File: src/rtl/tsbus_arbiter.sv
// Round-robin arbiter sharing one tristate bus among four inverting buffer drivers.
// Registered active-low grants with a programmable break-before-make dead time and an optional hold limit.
module tsbus_arbiter #(
    parameter int unsigned DEAD    = 2,
    parameter int unsigned MAXHOLD = 16
) (
    input  logic       clk,
    input  logic       clr_,
    input  logic [3:0] req_,
    output logic [3:0] gnt_,
    output logic       busy,
    output logic [1:0] owner
);

    typedef enum logic [1:0] {
        IDLE,
        GRANT,
        TURN
    } state_t;

    localparam logic [3:0] DEAD_LAST = 4'(DEAD - 1);
    localparam logic       HOLD_EN   = (MAXHOLD != 0);
    localparam logic [7:0] HOLD_LAST = (MAXHOLD != 0) ? 8'(MAXHOLD - 1) : 8'd0;

    state_t     state_q, state_d;
    logic [3:0] gnt_q, gnt_d;
    logic       busy_q, busy_d;
    logic [1:0] owner_q, owner_d;
    logic [1:0] ptr_q, ptr_d;
    logic [7:0] hold_q, hold_d;
    logic [3:0] dead_q, dead_d;

    logic [1:0] win;
    logic [1:0] idx;
    logic       found;
    logic       any_req;
    logic       others_req;
    logic       start_grant;
    logic       end_grant;

    // First active request scanning upward from ptr with wrap.
    always_comb begin
        win   = ptr_q;
        idx   = ptr_q;
        found = 1'b0;
        for (int unsigned i = 0; i < 4; i++) begin
            idx = ptr_q + 2'(i);
            if (!found && !req_[idx]) begin
                win   = idx;
                found = 1'b1;
            end
        end
    end

    assign any_req    = ~&req_;
    assign others_req = |(~req_ & ~(4'b0001 << owner_q));

    always_comb begin
        state_d     = state_q;
        gnt_d       = gnt_q;
        busy_d      = busy_q;
        owner_d     = owner_q;
        ptr_d       = ptr_q;
        hold_d      = hold_q;
        dead_d      = dead_q;
        start_grant = 1'b0;
        end_grant   = 1'b0;

        case (state_q)
            IDLE: begin
                if (any_req) begin
                    start_grant = 1'b1;
                end
            end
            GRANT: begin
                hold_d = (hold_q == 8'hFF) ? hold_q : hold_q + 8'd1;
                if (req_[owner_q] || (HOLD_EN && (hold_q >= HOLD_LAST) && others_req)) begin
                    end_grant = 1'b1;
                end
            end
            TURN: begin
                if (dead_q == DEAD_LAST) begin
                    if (any_req) begin
                        start_grant = 1'b1;
                    end else begin
                        state_d = IDLE;
                    end
                end else begin
                    dead_d = dead_q + 4'd1;
                end
            end
            default: state_d = IDLE;
        endcase

        if (start_grant) begin
            state_d = GRANT;
            gnt_d   = ~(4'b0001 << win);
            owner_d = win;
            busy_d  = 1'b1;
            hold_d  = '0;
        end
        if (end_grant) begin
            state_d = TURN;
            gnt_d   = '1;
            busy_d  = 1'b0;
            ptr_d   = owner_q + 2'd1;
            dead_d  = '0;
        end
    end

    always_ff @(posedge clk or negedge clr_) begin
        if (!clr_) begin
            state_q <= IDLE;
            gnt_q   <= '1;
            busy_q  <= 1'b0;
            owner_q <= '0;
            ptr_q   <= '0;
            hold_q  <= '0;
            dead_q  <= '0;
        end else begin
            state_q <= state_d;
            gnt_q   <= gnt_d;
            busy_q  <= busy_d;
            owner_q <= owner_d;
            ptr_q   <= ptr_d;
            hold_q  <= hold_d;
            dead_q  <= dead_d;
        end
    end

    assign gnt_  = gnt_q;
    assign busy  = busy_q;
    assign owner = owner_q;

endmodule

File: config.mk
export PLATFORM = ihp-sg13g2
export DESIGN_NAME = tsbus_arbiter
export DESIGN_NICKNAME = d
export VERILOG_FILES = /design/src/rtl/tsbus_arbiter.sv
export SDC_FILE = /design/constraint.sdc
export NUM_CORES = 1
export LEC_CHECK = 0
export ABC_AREA = 1
export BUFFER_PORTS_ARGS = -buffer_cell sg13g2_buf_2
export CAP_MARGIN = 20
export CORE_MARGIN = 20
export CORE_UTILIZATION = 40
export DETAILED_ROUTE_END_ITERATION = 7
export SYNTH_ARGS = -nofsm -noshare
export SYNTH_HDL_FRONTEND = slang
export SYNTH_SLANG_ARGS = --single-unit
File: constraint.sdc
create_clock -name clk -period 2 [get_ports clk]
set_input_delay 0.2 -clock clk [delete_from_list [all_inputs] [get_ports clk]]
set_output_delay 0.2 -clock clk [all_outputs]
set_load 0.005 [all_outputs]
Word-level counts from Yosys, hierarchy flattened
Index checks and enable logic that the tools add are counted.
Storage, ports and cells
  register bits: 23
  bits of input ports: 6
  output and inout bits: 7
  logic and storage cells: 90
Cells by class
  add/subtract/negate cells: 6
  magnitude comparators: 6
  eq/ne operators: 9
  shift operators: 2
  multiplexer cells: 36
  bitwise gates (word level): 4
  reductions and logical operators: 20
Operator list (count)
  two-way mux 8 bit: 3
  two-way mux 4 bit: 5
  < comparator 2 x 3 -> 1 bit, second input constant: 5
  two-way mux 1 bit: 14
  two-way mux 2 bit: 7
  NOT 4 bit: 3
  binary-select mux 1 bit (select 2 bit): 5
  adder 8 x 1 -> 8 bit, second input constant: 1
  equality test 8 bit, second input constant: 1
  greater-or-equal comparator 8 x 4 -> 1 bit, second input constant: 1
  inequality test 4 bit, second input constant: 2
  left shift 1 x 2 -> 4 bit, first input constant: 2
  nonzero test 2 bit: 3
  logical NOT 1 bit: 5
  adder 2 x 1 -> 2 bit, second input constant: 2
  adder 2 bit, second input constant: 2
  adder 4 x 1 -> 4 bit, second input constant: 1
  bitwise AND 4 bit: 1
  equality test 4 x 1 -> 1 bit, second input constant: 1
  logical AND 1 bit: 4
  inequality test 2 bit, second input constant: 2
  one-hot mux 2 bit (2 select lines): 1
  AND reduction 2 bit: 2
  AND reduction 4 bit: 1
  other kinds (9): 9

Depth between registers and ports, before layout
Gate-level depths: netlist of run 1.
  word-level depth: 16
  gate-level depth with buffers: 15
  mapped depth without buffers: 15

Worst setup path before layout of run 1
OpenSTA, ideal clock, no wires.
  path kind: register to register
  from: register ptr_q[0]
  to: register gnt_q[3] (netlist: gnt_[3])
  setup time: 0.128 ns
  arrival: 0.982 ns
  required time: 1.872 ns
  slack: 0.890 ns
  cell stages (with the launch flop): 16
  buffers on the path: 1
  clock period less this slack: 1.110 ns
  path through: dfrbpq_1 buf_8 nand2_1 nand2_1 nand2_1 nand2_1 inv_1 nor2_2 nand2_2 nand2_1 nand2_2 nand2_2 nand2_2 inv_1 nand2_1 o21ai_1
On the way
  cells in the longest elaborated chain, start to end: 16
  elaborated cells between the ends (all ways): 29
  those cells by class: 3 x add/sub; 1 x shift; 16 x mux; 1 x bitwise; 8 x reduce/logical
RTL lines
  start: declaration: line 29  | logic [1:0] ptr_q, ptr_d;
  start signal: assignment: line 125  | ptr_q <= ptr_d;
  adder 2 x 1 -> 2 bit: line 47  | idx = ptr_q + 2'(i);
  binary-select mux 1 bit (select 2 bit): line 48  | if (!found && !req_[idx]) begin
  two-way mux 1 bit (not written as such): line 48
  logical NOT 1 bit: line 48
  logical AND 1 bit: line 48
  two-way mux 1 bit: line 48
  logical NOT 1 bit: line 48
  logical AND 1 bit: line 48
  two-way mux 1 bit: line 48
  logical NOT 1 bit: line 48
  logical AND 1 bit: line 48
  two-way mux 2 bit *: line 48
  left shift 1 x 2 -> 4 bit *: line 97  | gnt_d = ~(4'b0001 << win);
  NOT 4 bit *: line 97
  two-way mux 4 bit *: line 95  | if (start_grant) begin
  two-way mux 4 bit *: line 102  | if (end_grant) begin
  end signal: assignment: line 122  | gnt_q <= gnt_d;
  end: declaration: line 26  | logic [3:0] gnt_q, gnt_d;
Every way passes the cells marked *; elsewhere a longest branch is shown, timed or not. The select of a mux whose other input is x is not followed.
A chain may end at the register's enable or synchronous reset.

Worst setup path after layout of run 1
  from: register ptr_q[0]
  to: register gnt_q[0] (netlist: gnt_[0])
Same word-level chain as after synthesis.

==> flow_summary_export.csv, run 1 <==
group,metric,value,unit
clock_tree,cts_setup_buffers,0,
pwr,p_leak,207,nW
timing,rsz0062_at_grt,"false",
hold_path,min-delay-path-class,"in2async",
clock_tree,cts.sinks,23,
routing,antenna_left,0,
timing,timing.slew.headroom,90.0,%
logic_synthesis,syn_area,2480,um2
critical_path,path_class,"reg2reg",
pwr,power_density,662,nW/um2
grt,overflow,0,
routing,drtIter0Drc,24,
clock_tree,ctsLongestPathBuffers,2,
timing,hold_ws,0.172,ns
timing,fmax,703,MHz
grt,grt_max_degree,9,
critical_path,crit_path_max_incr_delay,0.26,ns
routing,drt-wirelength-per-cell,18.0,um
status,outcome,"complete, no violations",
place,numPortBuffers,12,
critical_path,start_kind,"flop",
logic_synthesis,synth-seq-cells,23,
timing,clock_skew,0.00314,ns
timing,setup_viol,0,
logic_synthesis,yosysUniqueCellTypes,24,
cells_and_area,layout_commonest_cell,"nand2_1",
critical_path,worstReg2RegStart,"ptr_q[0]",
floorplan,die_w,119,um
cells_and_area,final_nets,216,
critical_path,end_kind,"flop",
critical_path,crit_required,2.08,ns
routing,via_per_inst,5.50,
clock_tree,cts_tree,"built",
floorplan,tap-cell-count,0,
grt,grt_util_metal4,0,%
floorplan,dieArea,14100,um2
floorplan,io_pins,13,
clock_tree,cts_buffers,5,
clock_tree,clk_pin_slew,0.04,ns
cells_and_area,mostFrequentLayoutCells,"45 x nand2_1, 27 x inv_1, 23 x dfrbpq_1",
critical_path,crit_cells,15,
cells_and_area,fillCellCount,394,
floorplan,rows,20,
logic_synthesis,syn_nets,194,
cells_and_area,synthToLayoutAreaGrowth,7.76,%
logic_synthesis,syn_inst,188,
pwr,power,1.77,mW
grt,metal2_usage,9.74,%
clock_tree,cts.repair.resized,0,
routing,wl,3.77,mm
timing,min_period,1.42,ns
critical_path,ff2ff_setup_slack,0.58,ns
cells_and_area,stdcell_count,209,
grt,metal3_usage,6.65,%
grt,antenna_found_initial,0,
critical_path,cpMaxStageDelayCell,"dfrbpq_1",
clock_tree,clockRootBuffer,"buf_4",
routing,num_vias,1149,
floorplan,initial_utilization,41.9,%
timing,final-hold-violation-count,0,
timing,drv_fanout,0,
logic_synthesis,syn_area_per_cell,13.2,um2
cells_and_area,register_area,1130,um2
floorplan,die_h,119,um
timing,final.period_utilization,71.2,%
critical_path,crit_top_cell,"nand2_1",
timing,setup_tns,0,ns
cells_and_area,drive_gt1_share,15.3,%
cells_and_area,multi_input_area,1150,um2
place,hpwl,2.97,mm
timing,worst_slew_pin_slew,0.250,ns
place,place_inst,203,
grt,grt-busiest-layer,"Metal2",
routing,drc,0,
critical_path,crit_family,"simple AND/OR/NAND/NOR gates",
grt,grt_use_total,4.00,%
clock_tree,h-tree-depth,2,
logic_synthesis,synth.yosys.seq_area_share,45.5,%
cells_and_area,final_util,45.2,%
critical_path,startpoint,"ptr_q[0]",
critical_path,path_cells,"buf_1 > inv_2 > nand2_1 > nand2_1 > nand2_1 > nand2_1 > inv_1 > nor2_2 > nand2_2 > nand2_1 > nand2_2 > nand2_2 > nor3_1 > nand2b_1 > nand2_1",
place,gp_congestion,0.472,
logic_synthesis,synthFlopType,"dfrbpq_1",
critical_path,crit_path_end,"gnt_[0]",
grt,first_global_vias,1183,
critical_path,path_buf_inv,3,
logic_synthesis,ys_warn_count,1,
cells_and_area,antenna_cells,0,
critical_path,crit_arrival,1.50,ns
critical_path,r2r-end,"gnt_[0]",
pwr,peakVddDrop,3.79,mV
critical_path,cp_max_fo,7,
floorplan,coreArea,5910,um2
clock_tree,hold_buffers,0,
routing,firstDrtPassIters,3,
clock_tree,clock_latency,0.19,ns
timing,maxSlewViolCount,0,
grt,grt_pass1_wl,6.42,mm
critical_path,rr_worst_depth,15,
run,cap_violations,0,
-- through the flow --
step | setup WS [ns] | instance area, um2
2_1_floorplan | 0.890 | 2480
3_3_place_gp | 0.611 | 2590
3_5_place_dp | 0.580 | 2590
4_1_cts | 0.572 | 2670
5_1_grt | 0.423 | 2670
6_report | 0.577 | 2670
-- worst min path at each step --
stage,from,to,slack [ns],cells after the start
2_1_floorplan,hold_q[5],hold_q[5],0.26,2
3_3_place_gp,hold_q[5],hold_q[5],0.28,2
3_5_place_dp,hold_q[5],hold_q[5],0.28,2
4_1_cts,clr_,busy,0.17,1
5_1_grt,clr_,busy,0.16,1
6_report,clr_,busy,0.17,1
-- worst reg2reg max path: stages (launching register included) --
cell	delay, ns
dfrbpq_1	0.26
buf_1	0.18
inv_2	0.08
nand2_1	0.06
nand2_1	0.05
nand2_1	0.04
nand2_1	0.12
inv_1	0.07
nor2_2	0.04
nand2_2	0.04
nand2_1	0.06
nand2_2	0.04
nand2_2	0.06
nor3_1	0.09
nand2b_1	0.08
nand2_1	0.03
-- state kept, by name (all words and copies together), names as in the netlist --
signal and flops:
busy 1, dead_q 4, gnt_ 4, hold_q 8, owner 2, ptr_q 2
state_q 2
-- routing by layer --
metal	routed length (um)	up-vias
Metal1	-	661
Metal2	2090	484
Metal3	1660	4
Metal4	10	0
Metal5	0	-
-- cells in the mapped netlist (2+ instances only) --
cell / count / area share, %
xnor2_1: 2 / 1.2
nor3_1: 13 / 4.8
nor2_1: 16 / 4.7
nand3_1: 11 / 4.0
inv_1: 26 / 5.7
dfrbpq_1: 23 / 45
a21oi_1: 9 / 3.3
nor2b_1: 3 / 1.1
nand2b_1: 3 / 1.1
nand2_2: 8 / 3.5
o21ai_1: 14 / 5.1
nand2_1: 45 / 13
inv_2: 4 / 1.2
-- power by group --
| part | internal, mW | switching (mW) | total, mW |
|---|---|---|---|
| Clock | 0.0936 | 0.0960 | 0.190 |
| Combinational | 0.256 | 0.440 | 0.696 |
| Sequential | 0.818 | 0.0640 | 0.882 |
-- cells by family after synthesis --
group | synth area share [%]
AOI/OAI and AO/OA | 9.95
xor gates and xnor gates | 1.76
buffers and inverters | 8.13
DFF | 45.5
and+or+nand+nor | 34.7
-- cell type report --
cell class / count / share of cell area, %
clock buffer: 5 / 2.72
clock inverter: 1 / 0.204
inverter: 30 / 6.39
multi-input combinational: 133 / 43.1
sequential: 23 / 42.2
timing repair buffer: 17 / 5.43
(Power assumes the default switching activity.)
==> run 2: changes to the inputs <==
==> constraint.sdc (replaced) <==
create_clock -name clk -period 1.2 [get_ports clk]
set_input_delay 0.12 -clock clk [delete_from_list [all_inputs] [get_ports clk]]
set_output_delay 0.12 -clock clk [all_outputs]
set_load 0.005 [all_outputs]
==> run 2 against run 1 <==
Net effect:
- the run now ends with setup timing unresolved
- cell count increased by 5.7%
- clock power increased by 67%
- count of clock-buffer cells in the layout unchanged
- global-route usage increased by 0.15 points
- hold slack got worse by 0.051 ns
- sequential power increased by 67%
- clock skew increased by 0.0011 ns
- setup slack got worse by 0.58 ns
- combinational power increased by 93%
- core utilization increased by 2.7 points
- die area unchanged
- critical path depth unchanged
==> flow_summary_export.csv, run 2 (synthesis gave the netlist of run 1 again) <==
group,metric,value,unit
status,outcome,"complete, but fails checks",
status,violations,"setup timing",
cells_and_area,final_util,47.8,%
timing,fmax,833,MHz
place,numPortBuffers,12,
cells_and_area,final_nets,228,
cells_and_area,mostFrequentLayoutCells,"41 x nand2_1, 26 x inv_1, 20 x dfrbpq_1",
routing,drtIter0Drc,70,
timing,min_period,1.20,ns
routing,wl,3.99,mm
place,place_ws,-0.0402,ns
pwr,intPower,2.07,mW
pwr,power_density,1110,nW/um2
cells_and_area,drive_gt1_share,22.2,%
critical_path,cp_max_fo,8,
critical_path,worstReg2RegStart,"ptr_q[0]",
pwr,swShare,33.7,%
floorplan,die_h,119,um
place,hpwl,3.15,mm
grt,antenna_found_initial,0,
grt,grt_use_total,4.15,%
clock_tree,clock_latency,0.19,ns
grt,grt_pass1_wl,6.70,mm
timing,maxSlewViolCount,0,
timing,setup_tns,-0.000274,ns
floorplan,io_pins,13,
pwr,power_frac_comb,42.8,%
hold_path,min-delay-path-class,"in2async",
floorplan,initial_utilization,41.9,%
critical_path,crit_required,1.27,ns
pwr,p_sw,1.05,mW
clock_tree,cts.sinks,23,
clock_tree,cts_tree,"built",
floorplan,tap-cell-count,0,
pwr,seqPwrFrac,47.0,%
grt,overflow,0,
floorplan,coreArea,5910,um2
timing,timing.slew.headroom,91.0,%
cells_and_area,layout_commonest_cell,"nand2_1",
routing,num_vias,1211,
timing,rsz0062_at_grt,"true",
clock_tree,clk_pin_slew,0.05,ns
routing,drc,0,
pwr,power,3.13,mW
timing,setup_viol,1,
critical_path,path_class,"reg2reg",
grt,grt_max_degree,9,
floorplan,dieArea,14100,um2
critical_path,end_kind,"flop",
clock_tree,hold_buffers,0,
cells_and_area,largest_reg_flops,8,
floorplan,die_w,119,um
critical_path,crit_arrival,1.27,ns
pwr,p_leak,203,nW
pwr,peakVddDrop,18.3,mV
clock_tree,cts_buffers,5,
cells_and_area,top_register,"hold_q",
place,gp_congestion,0.478,
timing,final-hold-violation-count,0,
routing,firstDrtPassIters,4,
clock_tree,ctsLongestPathBuffers,2,
cells_and_area,synthToLayoutAreaGrowth,14.1,%
routing,antenna_left,0,
floorplan,rows,20,
critical_path,r2r-end,"gnt_[3]",
critical_path,start_kind,"flop",
timing,clock_skew,0.00428,ns
timing,worst_slew_pin_slew,0.225,ns
clock_tree,clockRootBuffer,"buf_4",
grt,first_global_vias,1223,
cells_and_area,antenna_cells,0,
run,cap_violations,0,
timing,final.period_utilization,100,%
routing,via_per_inst,5.48,
pwr,pwr-share-clk,10.1,%
clock_tree,h-tree-depth,2,
timing,post-route-worst-setup-slack,-0.000274,ns
timing,drv_fanout,0,
routing,drt-wirelength-per-cell,18.1,um
critical_path,rr_worst_depth,15,
critical_path,ff2ff_setup_slack,-0.0003,ns
## run 2: worst max-delay path, cell delays in order (launching register included)
cell      delay, ns
dfrbpq_2       0.21
buf_8          0.09
nand2_1        0.07
nand2_1        0.05
nand2_1        0.04
nand2_1        0.08
inv_1          0.06
nor2_2         0.07
nand2_2        0.07
nand2_1        0.05
nand2_2        0.05
nand2_2        0.04
nand2_2        0.07
inv_1          0.04
nand2_1        0.05
o21ai_1        0.04
## run 2: cell type report
type	instances	area, um2
Fill cell	371	3090
Clock inverter	1	5.44
Multi-Input combinational cell	133	1180
Clock buffer	5	72.6
Sequential cell	23	1130
Inverter	30	172
Timing Repair Buffer	29	261
## run 2: what timing repair did
item | in CTS | in global routing
pin swaps | 2 | 6
gates resized for setup | 1 | 14
gates cloned | 0 | 0
setup buffers | 1 | 2
endpoints found under the setup margin | 5 | 21
## run 2: stage by stage
| stage | hold WS [ns] | cell area (um2) | std cells |
|---|---|---|---|
| 6_report | 0.120 | 2830 | 221 |
| 5_1_grt | 0.116 | 2830 | 221 |
| 4_1_cts | 0.118 | 2770 | 219 |
| 3_5_place_dp | 0.281 | 2680 | 212 |
| 3_3_place_gp | 0.278 | 2680 | 212 |
| 2_1_floorplan | 0.217 | 2480 | 188 |
## run 2: power by group through the flow
stage / clock (mW) / sequential [mW] / combinational [mW]
after detailed placement: 0 / 1.47 / 1.28
after CTS: 0.326 / 1.46 / 1.29
after floorplan: 0 / 1.46 / 0.923
after global placement: 0 / 1.47 / 1.27
final: 0.317 / 1.47 / 1.34
after global routing: 0.352 / 1.49 / 1.51
## run 2: routing by layer
layer	vias up	wire [um]	global-route usage, %
Metal1	683	-	-
Metal2	516	2230	10.3
Metal3	12	1700	6.78
Metal4	0	57	0
Metal5	-	0	0
## run 2: how the worst max path moves through the flow
| stage | depth (start not counted) | slack (ns) | endpoint | from |
|---|---|---|---|---|
| 2_1_floorplan | 15 | 0.09 | gnt_[3] | ptr_q[0] |
| 3_3_place_gp | 11 | -0.02 | gnt_[0] | ptr_q[0] |
| 3_5_place_dp | 11 | -0.04 | gnt_[0] | ptr_q[0] |
| 4_1_cts | 11 | 0.0005 | gnt_[0] | ptr_q[0] |
| 5_1_grt | 11 | -0.13 | gnt_[0] | ptr_q[0] |
| 6_report | 15 | -0.0003 | gnt_[3] | ptr_q[0] |
==> run 3: changes to the inputs <==
--- a/config.mk
+++ b/config.mk
@@ -5,7 +5,6 @@
 export SDC_FILE = /design/constraint.sdc
 export NUM_CORES = 1
 export LEC_CHECK = 0
-export ABC_AREA = 1
 export BUFFER_PORTS_ARGS = -buffer_cell sg13g2_buf_2
 export CAP_MARGIN = 20
 export CORE_MARGIN = 20
==> run 3 against run 2 <==
Net effect:
- the run now ends clean
- first-iteration DRC count grew 110%
- design area fell by 12%
- via count decreased by 17%
- setup slack gained 0.081 ns
- flip-flop and latch count stayed put
- routed wire length shrank 10%
- clock power barely moved
- critical path depth decreased by 10
- core utilization decreased by 1.9 points
- count of clock-buffer cells in the layout unchanged
- sequential share of layout area up 5.0 points
- largest power group unchanged
==> flow_summary_export.csv, run 3 <==
group,metric,value,unit
floorplan,io_pins,13,
critical_path,end_kind,"flop",
grt,grt-busiest-layer,"Metal2",
pwr,power,2.60,mW
logic_synthesis,syn_inst,137,
grt,grt_pass1_wl,6.05,mm
timing,final.period_utilization,93.3,%
cells_and_area,antenna_cells,0,
cells_and_area,stdcell_count,160,
timing,timing.slew.headroom,87.5,%
logic_synthesis,synth_top_cell_by_area,"dfrbpq_1",
place,place_ws,0.0558,ns
place,place_inst,154,
status,outcome,"complete, no violations",
clock_tree,cts_setup_buffers,0,
hold_path,min-delay-path-class,"in2async",
logic_synthesis,synth.most_common_cell,"dfrbpq_1",
clock_tree,cts_tree,"built",
cells_and_area,mostFrequentLayoutCells,"23 x dfrbpq_1, 14 x nor2_1, 13 x inv_1",
timing,min_period,1.12,ns
place,gp_congestion,0.511,
critical_path,ff2ff_setup_slack,0.08,ns
grt,grt_use_total,3.96,%
pwr,p_leak,194,nW
floorplan,initial_utilization,42.6,%
routing,drtIter0Drc,144,
logic_synthesis,syn_nets,143,
logic_synthesis,syn_area,2320,um2
floorplan,coreArea,5450,um2
timing,hold_ws,0.145,ns
routing,drc,0,
routing,wl,3.58,mm
place,hpwl,2.78,mm
critical_path,crit_required,1.27,ns
logic_synthesis,synthTopCellsByCount,"23 x dfrbpq_1, 14 x nor2_1, 12 x inv_1",
timing,clock_skew,0.00266,ns
grt,grt_max_degree,9,
critical_path,start_kind,"flop",
timing,post-route-worst-setup-slack,0.0805,ns
clock_tree,clockRootBuffer,"buf_4",
clock_tree,hold_buffers,0,
timing,maxSlewViolCount,0,
cells_and_area,layout_commonest_cell,"dfrbpq_1",
place,post_dp_cell_area,2410,um2
floorplan,tap-cell-count,0,
logic_synthesis,ys_warn_count,1,
grt,metal2_usage,10.6,%
critical_path,cp_max_fo,8,
critical_path,crit_arrival,1.19,ns
timing,final-hold-violation-count,0,
floorplan,die_h,116,um
clock_tree,h-tree-depth,2,
routing,num_vias,1011,
cells_and_area,design_area,2500,um2
cells_and_area,synthToLayoutAreaGrowth,7.74,%
logic_synthesis,synthFlopType,"dfrbpq_1",
clock_tree,clk_pin_slew,0.04,ns
cells_and_area,largest_reg_flops,8,
run,cap_violations,0,
cells_and_area,fillCellCount,330,
pwr,peakVddDrop,6.22,mV
place,numPortBuffers,12,
timing,setup_tns,0,ns
timing,worst_slew_pin_slew,0.313,ns
grt,first_global_vias,1004,
critical_path,startpoint,"dead_q[0]",
logic_synthesis,synth.yosys.seq_area_share,48.6,%
routing,drt-wirelength-per-cell,22.3,um
logic_synthesis,syn_area_per_cell,16.9,um2
grt,metal3_usage,5.86,%
floorplan,dieArea,13500,um2
logic_synthesis,yosys.area.top_type_share,48.6,%
timing,fmax,893,MHz
timing,drv_fanout,0,
critical_path,crit_path_end,"hold_q[3]",
cells_and_area,final_util,45.9,%
routing,via_per_inst,6.32,
cells_and_area,top_register,"hold_q",
clock_tree,cts_buffers,5,
logic_synthesis,synthTopCellsByArea,"dfrbpq_1 49%, nor2_1 4.4%, o21ai_1 3.9%",
logic_synthesis,yosysUniqueCellTypes,32,
routing,firstDrtPassIters,4,
floorplan,rows,19,
pwr,power_density,1040,nW/um2
critical_path,path_class,"reg2reg",
clock_tree,clock_latency,0.19,ns
grt,grt_util_metal4,0,%
critical_path,rr_worst_depth,5,
grt,overflow,0,
timing,setup_viol,0,
logic_synthesis,synth-seq-cells,23,
timing,rsz0062_at_grt,"false",
clock_tree,cts.sinks,23,
critical_path,r2r-end,"hold_q[3]",
clock_tree,cts.repair.resized,0,
grt,antenna_found_initial,0,
cells_and_area,drive_gt1_share,16.3,%
floorplan,die_w,116,um
clock_tree,ctsLongestPathBuffers,2,
critical_path,worstReg2RegStart,"dead_q[0]",
routing,antenna_left,0,
cells_and_area,final_nets,167,
==> run 3: per-layer routing <==
layer   wire [um]  up-vias
Metal4         74        0
Metal2       1980      453
Metal3       1520       23
Metal5          0        -
Metal1          -      535
==> run 3: layout make-up <==
type                       count  area [um2]  share of cell area [%]
timing repair buffer          21         181                    7.26
clock buffer                   5        72.6                    2.90
clock inverter                 1        5.44                   0.218
multi-input combinational     98        1050                    41.9
sequential                    23        1130                    45.1
inverter                      12        65.3                    2.61
==> run 3: worst min path at each step <==
stage	end	slack, ns	depth (start not counted)
final	hold_q[7]	0.14	1
after global routing	hold_q[7]	0.15	1
after CTS	hold_q[7]	0.14	1
after detailed placement	busy	0.28	2
after global placement	busy	0.28	2
after floorplan	busy	0.22	0
==> run 3: cell families after synthesis <==
group | synth area share [%]
AO/OA/AOI/OAI | 10.6
flip-flops | 48.6
AND/OR/NAND/NOR | 24.0
multiplexers | 5.00
XOR/XNOR | 5.63
buffers and inverters | 6.25
==> run 3: worst max-delay path, cell delays in order, from the launching register on <==
cell and delay, ns:
dfrbpq_1 0.23, nor2b_1 0.15, a21o_1 0.15, and2_1 0.20
buf_1 0.19, nor2_1 0.08
==> run 3: report_power, final <==
group | internal, mW | total, mW | switching [mW]
clock | 0.156 | 0.316 | 0.160
sequential | 1.36 | 1.49 | 0.136
combinational | 0.407 | 0.792 | 0.385
total | 1.92 | 2.60 | 0.682
